Note: the PDK is modified. The flow below ran on ASAP7 with modified .lib files, in which the cells' delays, pin capacitances and power were randomly rescaled. The results are therefore not those of the original ASAP7. The other PDK files (.lef, .gds, wire RC) are unchanged.

`config.mk`:
```
export PLATFORM = asap7
export DESIGN_NAME = simple_ram_flat
export DESIGN_NICKNAME = d
export VERILOG_FILES = /design/src/rtl/simple_ram_if.sv /design/src/rtl/simple_ram.sv /design/src/flat_wrapper.sv
export SDC_FILE = /design/constraint.sdc
export NUM_CORES = 1
export LEC_CHECK = 0
export BUFFER_PORTS_ARGS = -buffer_cell BUFx3_ASAP7_75t_R
export CAP_MARGIN = 20
export CORE_MARGIN = 0.5
export CORE_UTILIZATION = 55
export CORNER = TC
export CTS_BUF_LIST = BUFx8_ASAP7_75t_R
export CTS_CLUSTER_SIZE = 8
export DETAILED_ROUTE_END_ITERATION = 12
export PLACE_DENSITY = 0.75
export REMOVE_ABC_BUFFERS = 1
export SLEW_MARGIN = 25
export SYNTH_ARGS = -nofsm -noshare
export SYNTH_HDL_FRONTEND = slang
export SYNTH_SLANG_ARGS = --single-unit
export TC_NLDM_LIB_FILES = /design/modified/asap7sc7p5t_AO_RVT_TT_nldm_211120.lib /design/modified/asap7sc7p5t_INVBUF_RVT_TT_nldm_220122.lib /design/modified/asap7sc7p5t_OA_RVT_TT_nldm_211120.lib /design/modified/asap7sc7p5t_SIMPLE_RVT_TT_nldm_211120.lib /design/modified/asap7sc7p5t_SEQ_RVT_TT_nldm_220123.lib
```
`constraint.sdc`:
```
# times in ps, capacitances in fF
create_clock -name CLK -period 395 [get_ports CLK]
set_input_delay 59.25 -clock CLK [delete_from_list [all_inputs] [get_ports CLK]]
set_output_delay 59.25 -clock CLK [all_outputs]
set_load 2 [all_outputs]
```
`src/rtl/simple_ram_if.sv`:
```
`default_nettype none
// ----------------------------------------------------------------------------
// Module   : simple_ram_if
// Brief    : Access bus for simple_ram: shared address, write enable/data,
//            read enable and registered read data.
// Revision : 1.0 - initial release
// ----------------------------------------------------------------------------
interface simple_ram_if #(
  parameter int ADDR_WIDTH = 4,
  parameter int MEM_WIDTH  = 16
);
  logic                  WrEn;
  logic                  RdEn;
  logic [ADDR_WIDTH-1:0] address;
  logic [MEM_WIDTH-1:0]  WrData;
  logic [MEM_WIDTH-1:0]  RdData;

  modport master (
    output WrEn,
    output RdEn,
    output address,
    output WrData,
    input  RdData
  );

  modport slave (
    input  WrEn,
    input  RdEn,
    input  address,
    input  WrData,
    output RdData
  );
endinterface
`default_nettype wire

```
`src/rtl/simple_ram.sv`:
```
`default_nettype none
// ----------------------------------------------------------------------------
// Module   : simple_ram
// Brief    : Single-port synchronous RAM, separate write/read enables,
//            registered read port, asynchronous active-low clear of all
//            storage. Out-of-range addresses never touch storage and read 0.
// Revision : 1.0 - initial release
// ----------------------------------------------------------------------------
module simple_ram #(
  parameter int ADDR_WIDTH = 4,
  parameter int MEM_DEPTH  = 8,
  parameter int MEM_WIDTH  = 16
) (
  input  wire         CLK,
  input  wire         RST,
  simple_ram_if.slave bus
);

  // Index width into the storage array; address bits above this are only
  // used to detect out-of-range accesses (no aliasing).
  localparam int IDX_WIDTH = (MEM_DEPTH > 1) ? $clog2(MEM_DEPTH) : 1;
  localparam logic [ADDR_WIDTH:0] C_DEPTH = MEM_DEPTH[ADDR_WIDTH:0];

  logic [MEM_WIDTH-1:0] mem [MEM_DEPTH];
  logic [MEM_WIDTH-1:0] rd_data;
  logic                 in_range;
  logic [IDX_WIDTH-1:0] idx;

  // Decode address: range check against the implemented depth.
  always_comb begin
    in_range = ({1'b0, bus.address} < C_DEPTH);
    idx      = bus.address[IDX_WIDTH-1:0];
  end

  // Storage: cleared on reset, written only for in-range addresses.
  always_ff @(posedge CLK or negedge RST) begin
    if (!RST) begin
      for (int i = 0; i < MEM_DEPTH; i++) begin
        mem[i] <= '0;
      end
    end else if (bus.WrEn && in_range) begin
      mem[idx] <= bus.WrData;
    end
  end

  // Read register: loads only when reading without a competing write;
  // out-of-range reads return zero.
  always_ff @(posedge CLK or negedge RST) begin
    if (!RST) begin
      rd_data <= '0;
    end else if (bus.RdEn && !bus.WrEn) begin
      rd_data <= in_range ? mem[idx] : '0;
    end
  end

  assign bus.RdData = rd_data;

endmodule
`default_nettype wire

```
`src/flat_wrapper.sv`:
```
// flat-port wrapper written by rule: the top's interface ports become plain ports
module simple_ram_flat 
#(
  parameter int ADDR_WIDTH = 4,
  parameter int MEM_DEPTH  = 8,
  parameter int MEM_WIDTH  = 16
)
  (CLK, RST, bus_WrEn, bus_RdEn, bus_address, bus_WrData, bus_RdData);
  simple_ram_if #(.ADDR_WIDTH(ADDR_WIDTH), .MEM_WIDTH(MEM_WIDTH)) bus_i ();
  input  wire CLK;
  input  wire RST;
  input wire logic [$bits(bus_i.WrEn)-1:0] bus_WrEn;
  input wire logic [$bits(bus_i.RdEn)-1:0] bus_RdEn;
  input wire logic [$bits(bus_i.address)-1:0] bus_address;
  input wire logic [$bits(bus_i.WrData)-1:0] bus_WrData;
  output wire logic [$bits(bus_i.RdData)-1:0] bus_RdData;
  assign bus_i.WrEn = bus_WrEn;
  assign bus_i.RdEn = bus_RdEn;
  assign bus_i.address = bus_address;
  assign bus_i.WrData = bus_WrData;
  assign bus_RdData = bus_i.RdData;
  simple_ram #(.ADDR_WIDTH(ADDR_WIDTH), .MEM_DEPTH(MEM_DEPTH), .MEM_WIDTH(MEM_WIDTH)) u_core (.CLK(CLK), .RST(RST), .bus(bus_i));
endmodule
```
`asap7_excerpts/config.mk`:
```
# Excerpt of asap7/config.mk
# The design's config.mk overrides what is set with ?=.
export DONT_USE_CELLS          = *x1p*_ASAP7* *xp*_ASAP7*
export DONT_USE_CELLS          += SDF* ICG*
export IO_PLACER_H             ?= M4
export IO_PLACER_V             ?= M5
export PLACE_DENSITY ?= 0.60
export MIN_ROUTING_LAYER       ?= M2
export MIN_CLK_ROUTING_LAYER   ?= M4
export MAX_ROUTING_LAYER       ?= M7
```
`asap7_excerpts/tech.lef`:
```
# Excerpt of asap7/lef/asap7_tech_1x_201209.lef
LAYER M1
  TYPE ROUTING ;
  DIRECTION VERTICAL ;
  PITCH 0.036 ;
  WIDTH 0.018 ;
END M1
LAYER M2
  TYPE ROUTING ;
  DIRECTION HORIZONTAL ;
  WIDTH 0.018 ;
  PITCH 0.045 0.036 ;
END M2
LAYER M3
  TYPE ROUTING ;
  DIRECTION VERTICAL ;
  PITCH 0.036 ;
  WIDTH 0.018 ;
END M3
LAYER M4
  TYPE ROUTING ;
  DIRECTION HORIZONTAL ;
  PITCH 0.048 ;
  WIDTH 0.024 ;
END M4
LAYER M5
  TYPE ROUTING ;
  DIRECTION VERTICAL ;
  PITCH 0.048 ;
  WIDTH 0.024 ;
END M5
LAYER M6
  TYPE ROUTING ;
  DIRECTION HORIZONTAL ;
  PITCH 0.064 ;
  WIDTH 0.032 ;
END M6
LAYER M7
  TYPE ROUTING ;
  DIRECTION VERTICAL ;
  PITCH 0.064 ;
  WIDTH 0.032 ;
  TYPE ROUTING ;
  DIRECTION VERTICAL ;
END M7
# Excerpt of asap7/lef/asap7sc7p5t_28_R_1x_220121a.lef
SITE asap7sc7p5t
  CLASS CORE ;
  SIZE 0.054 BY 0.270 ;
END asap7sc7p5t
```
`asap7_excerpts/setRC.tcl`:
```
# Excerpt of asap7/setRC.tcl
# Resistance in kohm and capacitance in fF, per um of wire. Final timing uses extracted values instead.
set_layer_rc -layer M2 -resistance 4.62311E-02 -capacitance 1.84542E-01
set_layer_rc -layer M3 -resistance 3.63251E-02 -capacitance 1.53955E-01
set_layer_rc -layer M4 -resistance 2.03083E-02 -capacitance 1.89434E-01
set_layer_rc -layer M5 -resistance 1.93005E-02 -capacitance 1.71593E-01
set_layer_rc -layer M6 -resistance 1.18619E-02 -capacitance 1.76146E-01
set_layer_rc -layer M7 -resistance 1.25311E-02 -capacitance 1.47030E-01
set_wire_rc -signal -resistance 3.23151E-02 -capacitance 1.73323E-01
set_wire_rc -clock -resistance 5.13971E-02 -capacitance 1.44549E-01
```
`asap7_excerpts/modified/cells.lib`:
```
/* Modified .lib (not the original ASAP7 values) */
/* An excerpt, not the whole library; the values are the modified ones that the flow read. Cells:
   for some kinds of gate, the type with the most total area after synthesis of run 1. It also
   covers part of the worst setup path after synthesis of run 1. Some of that path's arcs have their
   delay table, with only the index points near the path's slews and loads. Of an arc's conditions,
   only those that set its delay on the path are kept. The other tables are samples, cut to their
   first index points. Units and nominal conditions, the same in each file, are given once.
   Everything else is left out. */
/* /design/modified/asap7sc7p5t_AO_RVT_TT_nldm_211120.lib (modified) */
library (asap7sc7p5t_AO_RVT_TT_nldm_211120) {
  delay_model : table_lookup;
  capacitive_load_unit (1,ff);
  leakage_power_unit : "1pW";
  time_unit : "1ps";
  voltage_unit : "1V";
  nom_voltage : 0.7;
  lu_table_template (delay_template_7x7_x1) {
    variable_1 : input_net_transition;
    variable_2 : total_output_net_capacitance;
  }
  cell (AO21x1_ASAP7_75t_R) {
    area : 0.08748;
    leakage_power () {
      value : 80.0798;
    }
    pin (Y) {
      direction : output;
      function : "(A1 * A2) + (B)";
      max_capacitance : 46.08;
      timing () {
        related_pin : "A1";
        timing_sense : positive_unate;
        timing_type : combinational;
        cell_rise (delay_template_7x7_x1) {
          index_1 ("5, 10");
          index_2 ("0.72, 1.44");
          values ( \
            "15.4822, 18.521", \
            "16.511, 19.5483" \
          );
        }
      }
    }
    pin (A1) {
      direction : input;
      capacitance : 0.550465;
    }
    pin (A2) {
      direction : input;
      capacitance : 0.56432;
    }
    pin (B) {
      direction : input;
      capacitance : 0.56503;
    }
  }
}
/* /design/modified/asap7sc7p5t_INVBUF_RVT_TT_nldm_220122.lib (modified) */
library (asap7sc7p5t_INVBUF_RVT_TT_nldm_211120) {
  lu_table_template (delay_template_7x7_x1) {
    variable_1 : input_net_transition;
    variable_2 : total_output_net_capacitance;
  }
  cell (BUFx6f_ASAP7_75t_R) {
    area : 0.1458;
    leakage_power () {
      value : 298.769;
    }
    pin (Y) {
      direction : output;
      function : "A";
      max_capacitance : 184.32;
      timing () {
        related_pin : "A";
        timing_sense : positive_unate;
        timing_type : combinational;
        cell_rise (delay_template_7x7_x1) {
          index_1 ("5, 10");
          index_2 ("5.76, 11.52, 23.04");
          values ( \
            "17.6237, 22.0038, 30.1895", \
            "19.4015, 23.7878, 31.9728" \
          );
        }
      }
    }
    pin (A) {
      direction : input;
      capacitance : 1.62387;
    }
  }
  cell (INVx1_ASAP7_75t_R) {
    area : 0.04374;
    leakage_power () {
      value : 69.576;
    }
    pin (Y) {
      direction : output;
      function : "!A";
      max_capacitance : 46.08;
    }
    pin (A) {
      direction : input;
      capacitance : 0.719116;
    }
  }
  cell (INVx4_ASAP7_75t_R) {
    area : 0.08748;
    pin (Y) {
      direction : output;
      function : "!A";
      max_capacitance : 184.32;
      timing () {
        related_pin : "A";
        timing_sense : negative_unate;
        timing_type : combinational;
        cell_fall (delay_template_7x7_x1) {
          index_1 ("5, 10, 20, 40");
          index_2 ("2.88, 5.76");
          values ( \
            "6.63995, 9.39769", \
            "8.50275, 11.4164", \
            "11.1405, 15.0203", \
            "14.5907, 20.0158" \
          );
        }
      }
    }
    pin (A) {
      direction : input;
      capacitance : 2.71028;
    }
  }
}
/* /design/modified/asap7sc7p5t_OA_RVT_TT_nldm_211120.lib (modified) */
library (asap7sc7p5t_OA_RVT_TT_nldm_211120) {
  lu_table_template (delay_template_7x7_x1) {
    variable_1 : input_net_transition;
    variable_2 : total_output_net_capacitance;
  }
  power_lut_template (power_template_7x7_x1) {
    variable_1 : input_transition_time;
    variable_2 : total_output_net_capacitance;
  }
  cell (OA21x2_ASAP7_75t_R) {
    area : 0.10206;
    leakage_power () {
      value : 147.592;
    }
    pin (Y) {
      direction : output;
      function : "(A1 * B) + (A2 * B)";
      max_capacitance : 92.16;
      timing () {
        related_pin : "B";
        timing_sense : positive_unate;
        timing_type : combinational;
        when : "(A1 * !A2)";
        cell_rise (delay_template_7x7_x1) {
          index_1 ("5, 10, 20, 40");
          index_2 ("1.44, 2.88");
          values ( \
            "20.9211, 24.4517", \
            "22.0259, 25.5548", \
            "24.2231, 27.7464", \
            "28.1234, 31.6895" \
          );
        }
      }
      internal_power () {
        related_pin : "B";
        when : "(!A1 * A2)";
        rise_power (power_template_7x7_x1) {
          index_1 ("5, 10");
          index_2 ("1.44, 2.88");
          values ( \
            "0.324384, 0.34006", \
            "0.317469, 0.332672" \
          );
        }
      }
    }
    pin (A1) {
      direction : input;
      capacitance : 0.771011;
    }
    pin (A2) {
      direction : input;
      capacitance : 0.812998;
    }
    pin (B) {
      direction : input;
      capacitance : 0.795989;
    }
  }
}
/* /design/modified/asap7sc7p5t_SIMPLE_RVT_TT_nldm_211120.lib (modified) */
library (asap7sc7p5t_SIMPLE_RVT_TT_nldm_211120) {
  lu_table_template (delay_template_7x7_x1) {
    variable_1 : input_net_transition;
    variable_2 : total_output_net_capacitance;
  }
  power_lut_template (power_template_7x7_x1) {
    variable_1 : input_transition_time;
    variable_2 : total_output_net_capacitance;
  }
  cell (AND5x2_ASAP7_75t_R) {
    area : 0.2916;
    leakage_power () {
      value : 173.063;
    }
    pin (Y) {
      direction : output;
      function : "(A * B * C * D * E)";
      max_capacitance : 368.64;
      timing () {
        related_pin : "A";
        timing_sense : positive_unate;
        timing_type : combinational;
        cell_rise (delay_template_7x7_x1) {
          index_1 ("5, 10");
          index_2 ("5.76, 11.52");
          values ( \
            "40.4039, 53.4025", \
            "41.4726, 54.4646" \
          );
        }
      }
    }
    pin (A) {
      direction : input;
      capacitance : 1.30661;
    }
    pin (B) {
      direction : input;
      capacitance : 1.24315;
    }
    pin (C) {
      direction : input;
      capacitance : 1.28094;
    }
    pin (D) {
      direction : input;
      capacitance : 1.24138;
    }
    pin (E) {
      direction : input;
      capacitance : 1.22476;
    }
  }
  cell (NAND2x1_ASAP7_75t_R) {
    area : 0.08748;
    leakage_power () {
      value : 79.3749;
    }
    pin (Y) {
      direction : output;
      function : "(!A) + (!B)";
      max_capacitance : 46.08;
      timing () {
        related_pin : "B";
        timing_sense : negative_unate;
        timing_type : combinational;
        cell_rise (delay_template_7x7_x1) {
          index_1 ("10, 20");
          index_2 ("0.72, 1.44");
          values ( \
            "9.34904, 12.1151", \
            "12.2437, 15.4375" \
          );
        }
      }
      internal_power () {
        related_pin : "B";
        rise_power (power_template_7x7_x1) {
          index_1 ("5, 10");
          index_2 ("0.72, 1.44, 2.88");
          values ( \
            "0.207468, 0.215721, 0.222405", \
            "0.199306, 0.205772, 0.213251" \
          );
        }
      }
    }
    pin (A) {
      direction : input;
      capacitance : 1.109;
    }
    pin (B) {
      direction : input;
      capacitance : 1.10917;
    }
  }
  cell (NOR2x1_ASAP7_75t_R) {
    area : 0.08748;
    leakage_power () {
      value : 53.3408;
    }
    pin (Y) {
      direction : output;
      function : "(!A * !B)";
      max_capacitance : 46.08;
      timing () {
        related_pin : "A";
        timing_sense : negative_unate;
        timing_type : combinational;
        cell_rise (delay_template_7x7_x1) {
          index_1 ("5, 10, 20");
          index_2 ("0.72, 1.44");
          values ( \
            "9.4011, 12.243", \
            "10.9242, 13.7885", \
            "13.3423, 16.5296" \
          );
        }
      }
    }
    pin (A) {
      direction : input;
      capacitance : 1.08147;
    }
    pin (B) {
      direction : input;
      capacitance : 1.09855;
    }
  }
  cell (OR3x1_ASAP7_75t_R) {
    area : 0.08748;
    pin (Y) {
      direction : output;
      function : "(A) + (B) + (C)";
      max_capacitance : 46.08;
      timing () {
        related_pin : "A";
        timing_sense : positive_unate;
        timing_type : combinational;
        cell_fall (delay_template_7x7_x1) {
          index_1 ("10, 20, 40");
          index_2 ("0.72, 1.44");
          values ( \
            "26.5177, 30.0775", \
            "29.3593, 32.9105", \
            "34.7768, 38.4082" \
          );
        }
      }
    }
    pin (A) {
      direction : input;
      capacitance : 0.644745;
    }
    pin (B) {
      direction : input;
      capacitance : 0.602838;
    }
    pin (C) {
      direction : input;
      capacitance : 0.603149;
    }
  }
  cell (OR4x1_ASAP7_75t_R) {
    area : 0.10206;
    leakage_power () {
      value : 60.4023;
    }
    pin (Y) {
      direction : output;
      function : "(A) + (B) + (C) + (D)";
      max_capacitance : 46.08;
    }
    pin (A) {
      direction : input;
      capacitance : 0.649831;
    }
    pin (B) {
      direction : input;
      capacitance : 0.601522;
    }
    pin (C) {
      direction : input;
      capacitance : 0.597077;
    }
    pin (D) {
      direction : input;
      capacitance : 0.618283;
    }
  }
  cell (TIEHIx1_ASAP7_75t_R) {
    area : 0.04374;
    leakage_power () {
      value : 0.675161;
    }
    pin (H) {
      direction : output;
      function : "1";
    }
  }
}
/* /design/modified/asap7sc7p5t_SEQ_RVT_TT_nldm_220123.lib (modified) */
library (asap7sc7p5t_SEQ_RVT_TT_nldm_220123) {
  lu_table_template (delay_template_7x7) {
    variable_1 : input_net_transition;
    variable_2 : total_output_net_capacitance;
  }
  power_lut_template (passive_power_template_7x1) {
    variable_1 : input_transition_time;
  }
  cell (DFFASRHQNx1_ASAP7_75t_R) {
    area : 0.37908;
    leakage_power () {
      value : 302.983;
    }
    pin (QN) {
      direction : output;
      function : "IQN";
      max_capacitance : 46.08;
      timing () {
        related_pin : "CLK";
        timing_sense : non_unate;
        timing_type : rising_edge;
        cell_rise (delay_template_7x7) {
          index_1 ("5, 10, 20");
          index_2 ("0.72, 1.44, 2.88");
          values ( \
            "50.2603, 55.3431, 63.7016", \
            "51.9505, 57.0317, 65.3958", \
            "55.2388, 60.3369, 68.692" \
          );
        }
      }
    }
    pin (CLK) {
      direction : input;
      capacitance : 0.661946;
      internal_power () {
        when : "(!D * !RESETN * !SETN * !QN)";
        rise_power (passive_power_template_7x1) {
          index_1 ("5, 10, 20");
          values ( \
            "0.288375, 0.285237, 0.279966" \
          );
        }
      }
    }
    pin (D) {
      direction : input;
      capacitance : 0.803201;
    }
    pin (RESETN) {
      direction : input;
      capacitance : 1.0579;
    }
    pin (SETN) {
      direction : input;
      capacitance : 1.54361;
    }
    ff (IQN,IQNN) {
      clear : "!SETN";
      clocked_on : "CLK";
      next_state : "!D";
      preset : "!RESETN";
    }
  }
}
```
The following results are with the modified .lib, not the original.
# Yosys cells after proc, flatten, opt, wreduce, memory -nomap -nowiden
# Cells that the tools add are included.
[word_totals]
in_bits = 24
wordCells = 24
regBits = 144
[op_classes]
n_reduce_logical = 4
bitwise_logic = 1
n_lt_le_gt_ge = 3
muxes = 7
[op_table]
columns = ["op", "n"]
rows = [
  ["128-bit bitwise mux", 1],
  ["16-bit 2-to-1 mux", 4],
  ["16-bit binary-select mux with 3-bit select", 1],
  ["16-bit demux with 3-bit select", 1],
  ["4-bit greater-or-equal comparator, second input constant", 1],
  ["4-bit by 1-bit < comparator with 1-bit output, second input constant", 1],
  ["4-bit < comparator, second input constant", 1],
  ["3-bit inverter with 4-bit output", 1],
  ["1-bit logical AND", 3],
  ["1-bit zero test", 1],
]

# Depth between registers and ports, before layout
# Gate-level depths: netlist of run 1.
[depth]
depth_word = 6
depth_mapped = 8

# Worst setup path after synthesis of run 1
# Ideal clock, no wire load.
[synth_path]
path_type = "in2reg"
from = "input bus_address[0]"
to = "register u_core.mem[101] in the netlist's numbering"
stages = 8
setup_slack_ps = 147.6
arrival_time_ps = 228.8
setup_ps = 18.5
n_path_buf = 4
t_required_ps = 376.5
cell_sequence = "BUFx6f INVx4 BUFx12f OR3x1 BUFx3 BUFx6f NAND2x1 OA21x2"
[synth_between]
elab_chain_cells = 6
[synth_rtl]
columns = ["element", "line_no", "source"]
rows = [
  ["start, declared", "flat_wrapper.sv:14", "input wire logic [$bits(bus_i.address)-1:0] bus_address;"],
  ["3-bit inverter with 4-bit output (not written as such)", "simple_ram.sv:42", "mem[idx] <= bus.WrData;"],
  ["4-bit greater-or-equal comparator (not written as such) or 4-bit by 1-bit < comparator with 1-bit output (tied branches)", "simple_ram.sv:42", ""],
  ["1-bit logical AND (not written as such)", "simple_ram.sv:42", ""],
  ["16-bit 2-to-1 mux (not written as such)", "simple_ram.sv:42", ""],
  ["16-bit demux with 3-bit select", "simple_ram.sv:42", ""],
  ["128-bit bitwise mux", "simple_ram.sv:42", ""],
  ["end signal, assigned by index", "simple_ram.sv:42", ""],
  ["end, declared", "simple_ram.sv:24", "logic [MEM_WIDTH-1:0] mem [MEM_DEPTH];"],
]
# Several ways; a longest one is shown, not always the timed one.
# A chain may end at the register's enable or synchronous reset.

# Final worst setup path of run 1
[layout_path]
from = "input bus_address[1]"
to = "register u_core.mem[90] in the netlist's numbering"
# The elaborated chain is that of the path after synthesis.

# Cells and area after synthesis of run 1, for the excerpt's cell types
[synth_cells_by_type]
columns = ["lib_cell", "n", "total_area_um2"]
rows = [
  ["DFFASRHQNx1", 144, 54.588],
  ["NAND2x1", 161, 14.084],
  ["OA21x2", 96, 9.798],
  ["INVx1", 81, 3.543],
  ["NOR2x1", 33, 2.887],
  ["AO21x1", 32, 2.799],
  ["BUFx6f", 12, 1.750],
  ["OR4x1", 16, 1.633],
  ["OR3x1", 8, 0.700],
  ["AND5x2", 2, 0.583],
  ["INVx4", 1, 0.087],
  ["TIEHIx1", 1, 0.044],
  ["types not in the excerpt (10)", 127, 14.099],
  ["all cells", 714, 106.594],
]

# Worst setup path after synthesis of run 1, arc by arc
# Ideal clock, no wire load.
[synth_path_start]
path_type = "in2reg"
port_arrival_ps = 59.2
[synth_arcs]
columns = ["lib_cell", "arc", "edges", "in_slew_ps", "load_cap_fF", "cell_delay_ps"]
rows = [
  ["BUFx6f", "A to Y", "rise to rise", 0.0, 8.43, 17.9],
  ["INVx4", "A to Y", "rise to fall", 17.1, 4.86, 12.9],
  ["BUFx12f", "A to Y", "fall to fall", 14.1, 11.43, 22.5],
  ["OR3x1", "A to Y", "fall to fall", 12.6, 0.85, 27.9],
  ["BUFx3", "A to Y", "fall to fall", 12.7, 6.32, 26.7],
  ["BUFx6f", "A to Y", "fall to fall", 19.3, 11.09, 27.5],
  ["NAND2x1", "B to Y", "fall to rise", 17.9, 0.80, 12.0],
  ["OA21x2", "B to Y", "rise to rise", 18.0, 0.80, 22.2],
]
[synth_path_end]
arrival_time_ps = 228.8
t_required_ps = 376.5
setup_slack_ps = 147.6

The following results are with the modified .lib, not the original.
==> results.md, run 1 <==
* Outcome: finished clean
* Largest family of logic cells by synthesized area: compound AO/OA/AOI/OAI gates
* Actual slew at the worst max-slew pin at 164.5 ps
* DR WL M4 at ~190 µm
* Post-CTS Setup Inserts at 0
* Syn-to-layout area delta at 12.67%
* Total GRT Usage at about 12%
* Tmin final at around 260 ps
* Critical path arrival at approximately 310 ps
* Yosys warnings at 1
* Compound-Gate Fraction of Synth Area at between 20% and 30%
* Placed Area at 116.0 µm²
* Number of max-cap violations at 0
* Relative slew slack at about half
* Vias in the first global route at between 6000 and 7000
* Startpoint Class: input pin
* Fmax at 3.866 GHz
* Die height at 14.92 µm
* Via density per instance at 7.074
* Commonest cells after routing, fill and taps aside: NAND2x1 (161), DFFASRHQNx1 (144), TIEHIx1 (144)
* Mapped Cells at ~710
* Final core occ at about 63%
* H-Tree Depth at 4
* Layout cell share with drive strength beyond 1 at a little under a third
* CP Capture Type: flip-flop
* R2R Setup Slk at between 200 and 250 ps
* Register bit count reported by yosys at roughly 140
* Detailed Route WL at approximately 2000 µm
* Layout Skew at around 5.3 ps
* Final HPWL from detailed placement at roughly 1300 µm
* Worst R2R Start: u_core.mem[105]
* FILL cells at 995
* Post-synth cell types at 22
* Starting DRT DRC Count at ~190
* CTS resizes at 0
* Num rows at 51
* Pin count of the biggest net entering global routing at between 50 and 60
* Vias at around 7000
* Pwr Density at approximately 12000 mW/mm²
* Overflow after GRT at 0
* Final period util at between 60 and 70%
* Layout Cells excl Fill at 996
* Setup Viol. Count Final at 0
* Clock Sinks at ~140
* Worst-path clk slew at 20 ps
* Slew Viols, Final at 0
* Reg2reg path depth at 4
* Mapped Area at about 110 µm²
* GPL Wtd Cong at around 0.55
* Crit Path Class: input pin to flip-flop
* Commonest non-fill, non-tap cell in the layout: NAND2x1
* # hold bufs at CTS at 0
* HP Class: input pin to async pin
* Dpl cells at 964
* Power Total at 1.441 mW
* CTS Buf Count at 17
* Crit path capture: u_core.mem[90]
* IO buf count at 39
* Final hold viol count at 0
* M3 WL at approximately 1100 µm
* Post-synthesis xor/xnor area fraction at 0%
* WL/cell at around 2.1 µm
* M2 Routed Length at 732 µm
* Worst Setup SP: bus_address[1]
* Antenna cells at 0
* Worst EP required at ~440 ps
* Leakage at slightly above 70 nW
* Critical path peak fanout at 12
* DR pass1 iterations at 3
* Simple-Gate Fraction of Synth Area at a little under a fifth
* Initial Util at 55.78%
* CTS tree: built
* Fin Setup TNS at 0 ps
* Final Cell Area at approximately 120 µm²
* Worst R2R End: u_core.bus.RdData[9]
* Worst skew pair latency at approximately 72 ps
* Hold WS at about 3.6 ps
* Routed Antenna Nets at 0
* Final worst setup slack at approximately 140 ps
* RSZ-0062 raised after global routing: no
* Root Driver: BUFx8
* Residual DRC at 0
* Place WS at around 71 ps
* Adder-cell share of the synthesized area at 0%
* Syn_area_per_cell at 0.1493 µm²
* I/O pin total at 40
* Core region area at approximately 190 µm²
* Sequential fraction of the synthesis area at about half
* Die Area at approximately 220 µm²
* Peak VDD IR at 0.004415 V
* Layout Nets at approximately 910
* Max Root-Sink Buffers at 2
* First-pass GRT wire length at approximately 3300 µm
* DIE WIDTH at roughly 15 µm
==> synthesized netlist by cell type, drive strengths merged <==
cell	instances	area share [%]
AND5	2	0.55
OA21	96	9.2
INV	85	3.6
OR4	16	1.5
AO21	32	2.6
OR3	8	0.66
AND3	1	0.082
AND2	3	0.25
TIEHI	1	0.041
DFFASRHQN	144	51
AO22	16	2.2
BUF	52	5.2
OA211	64	7.0
NOR2	33	2.7
NAND2	161	13
==> cells by family (layout without fill, tap and decap cells) <==
family          Yosys count  in the layout
flops                   144            144
buf+inv                 137            174
simple gates            224            224
compound gates          208            208
other cells               1            144
==> flip-flops by register name (all words and copies together) (netlist names) <==
| name | count |
|---|---|
| u_core.bus.RdData | 16 |
| u_core.mem | 128 |
==> where the power goes <==
group	switching, mW	internal, mW	total (mW)
Combinational	0.157	0.247	0.404
Clock	0.218	0.190	0.408
Sequential	0.0788	0.550	0.629
Total	0.454	0.987	1.44
==> final cells by class <==
cell class	count	area, µm²	share of cell area [%]
Sequential cell	144	54.59	45.45
Multi-Input combinational cell	432	42.63	35.50
Tie cell	144	6.299	5.245
Timing Repair Buffer	57	5.657	4.710
Inverter	85	3.835	3.193
Clock buffer	17	2.974	2.477
Tap cell	102	2.974	2.477
Clock inverter	15	1.137	0.9470
==> how the worst min path moves through the flow <==
stage / startpoint / to / slack (ps) / cells past startpoint
CTS: RST / u_core.mem[79] / 8 / 1
global route: RST / u_core.mem[79] / 5 / 1
floorplan: RST / u_core.bus.RdData[0] / 39 / 0
detailed placement: u_core.mem[121] / u_core.mem[121] / 70 / 2
finish: RST / u_core.mem[79] / 4 / 1
global placement: u_core.mem[71] / u_core.mem[71] / 71 / 2
==> critical path, cell delays in order <==
cell	delay [ps]
BUFx3	22
INVx2	17
OR3x1	36
OR3x1	67
BUFx3	55
NAND2x1	18
OA21x2	23
==> per-layer routing <==
metal,up-vias,global-route usage (%),share of wire (%)
M7,-,0,0
M6,0,0,0
M5,0,2.300,1.5
M4,40,2.548,9.1
M3,430,24.84,53
M2,4036,27.10,36
M1,2540,-,-
Note: power is estimated with default switching activity, not from simulation.
==> run 2, diff against run 1 <==
Settings changed: PLACE_DENSITY 0.75 to 0.78.
Clock period 395 ps to 230 ps, I/O delays scaled along.
The following results are with the modified .lib, not the original.
==> run 2 against run 1 <==
Global-route usage shrank 0.066 points. Wire length shrank 0.88%. Sequential share of layout area shrank 2.1 points. Clock power grew 71%. Largest cell class unchanged.
==> results.md, run 2 (synthesis gave the netlist of run 1 again) <==
* Outcome: finished clean
* Sw frac at between 30% and 40%
* Residual DRC at 0
* DIE WIDTH at about 15 µm
* DR pass1 iterations at 4
* Final period util at 91.50%
* Pin count of the biggest net entering global routing at 28
* Gate power share at 28.8%
* Reg2reg path depth at 4
* Commonest cells after routing, fill and taps aside: NAND2x1 (161), DFFASRHQNx1 (144), TIEHIx1 (144)
* Worst EP required at between 150 and 200 ps
* Final hold viol count at 0
* Clock Sinks at 144
* Peak VDD IR at around 0.0067 V
* GPL Wtd Cong at 0.5478
* Crit Path Class: flip-flop to output pin
* Layout Skew at 5.620 ps
* Initial Util at 55.78%
* H-Tree Depth at 4
* Relative slew slack at ~50%
* Pint at 1.715 mW
* First-pass GRT wire length at 3262 µm
* Final core occ at between 60% and 70%
* Max FFs per register at ~130
* Syn-to-layout area delta at 18.18%
* Root Driver: BUFx8
* WL/cell at 1.920 µm
* IO buf count at 39
* CTS tree: built
* Slew Viols, Final at 0
* Actual slew at the worst max-slew pin at 159.3 ps
* Max Root-Sink Buffers at 2
* Pwr Density at 19810 mW/mm²
* Worst skew pair latency at slightly above 70 ps
* Critical path arrival at 176 ps
* Fmax at 4.752 GHz
* Overflow after GRT at 0
* Sequential share of power at 43.2%
* Routed Antenna Nets at 0
* Startpoint Class: flip-flop
* Layout cell share with drive strength beyond 1 at between 30% and 40%
* Power Total at ~2.5 mW
* CTS Buf Count at 17
* Dpl cells at 1004
* Num rows at roughly 50
* Detailed Route WL at 2024 µm
* Antenna cells at 0
* CP Capture Type: output pin
* Tmin final at around 210 ps
* Clock share of power at around 28%
* Critical path's slowest cell: DFFASRHQNx1
* Placed Area at roughly 120 µm²
* Worst-path clk slew at roughly 22 ps
* Final Cell Area at between 100 and 150 µm²
* Crit-path cells: INVx1 > BUFx3
* Setup Viol. Count Final at 0
* Number of max-cap violations at 0
* RSZ-0062 raised after global routing: no
* Leakage at 78.38 nW
* HP Class: input pin to async pin
* Final HPWL from detailed placement at 1377 µm
* Post-CTS Setup Inserts at 0
* Top reg by flops: u_core.mem
* Max stage delay on crit path at 59 ps
* I/O pin total at 40
* Via density per instance at roughly 7
* Vias in the first global route at approximately 6400
* Commonest non-fill, non-tap cell in the layout: NAND2x1
* Vias at just over 7000
* Starting DRT DRC Count at around 140
* Core region area at roughly 190 µm²
* Total GRT Usage at a little under an eighth
* Die Area at 222.6 µm²
* Critical path peak fanout at 2
* Psw at approximately 0.78 mW
* Die height at about 15 µm
* Layout Cells excl Fill at 1054
* Layout Nets at 963
-- run 2: cell types whose count changed in the layout (fill, tap and decap cells not counted), moves of 2 or more --
cell / delta
BUFx6f: +15
BUFx2: +18
BUFx3: +25
INVx2: -2
-- run 2: metrics by stage --
step                      hold slack (ps)  setup slack (ps)  TNS [ps]
after CTS                           7.229             17.79         0
after global placement              50.26            -17.88     -1169
after floorplan                     13.76            -100.8     -7128
final                               7.586             19.54         0
after detailed placement            49.17            -18.85     -1232
after global routing                5.187             11.35         0
-- run 2: power groups by stage --
| stage | Sequential (mW) | Clock (mW) | Combinational [mW] |
|---|---|---|---|
| 2_1_floorplan | 1.08 | 0 | 0.577 |
| 3_3_place_gp | 1.10 | 0 | 0.702 |
| 3_5_place_dp | 1.10 | 0 | 0.709 |
| 4_1_cts | 1.08 | 0.701 | 0.718 |
| 5_1_grt | 1.09 | 0.724 | 0.746 |
| 6_report | 1.08 | 0.698 | 0.719 |
-- run 2: final cells by class --
cell class / count / area, µm²
Timing Repair Buffer: 115 / 11.34
Tap cell: 102 / 2.974
Fill cell: 1006 / 65.13
Clock inverter: 15 / 1.327
Multi-Input combinational cell: 432 / 42.63
Inverter: 85 / 3.835
Sequential cell: 144 / 54.59
Clock buffer: 17 / 2.974
Tie cell: 144 / 6.299
-- run 2: what timing repair did --
item,CTS,global route
hold buffers,18,0
hold endpoints to repair,152,0
gates resized for setup,0,0
-- run 2: critical path: cells and delay by family, from the launching register on --
family | cells | cell delay, ps
DFF | 1 | 59
buffers and inverters | 2 | 46
-- run 2: path summary, 6_finish.rpt --
kind | slack (ps) | start | end
max in group asynchronous | 150 | RST | u_core.mem[61]
min in group CLK | 8 | bus_WrData[14] | u_core.mem[46]
hold reg to reg | 70 | u_core.mem[28] | u_core.mem[28]
setup reg to reg | 46 | u_core.mem[93] | u_core.bus.RdData[13]
hold / removal | 8 | RST | u_core.mem[31]
setup / recovery | 20 | u_core.bus.RdData[13] | bus_RdData[13]
-- run 2: metal layers --
metal | wire (µm) | track usage (%)
M7 | 0 | 0
M6 | 0 | 0
M5 | 39 | 2.902
M4 | 234 | 2.812
M3 | 1011 | 22.57
M2 | 740 | 28.78
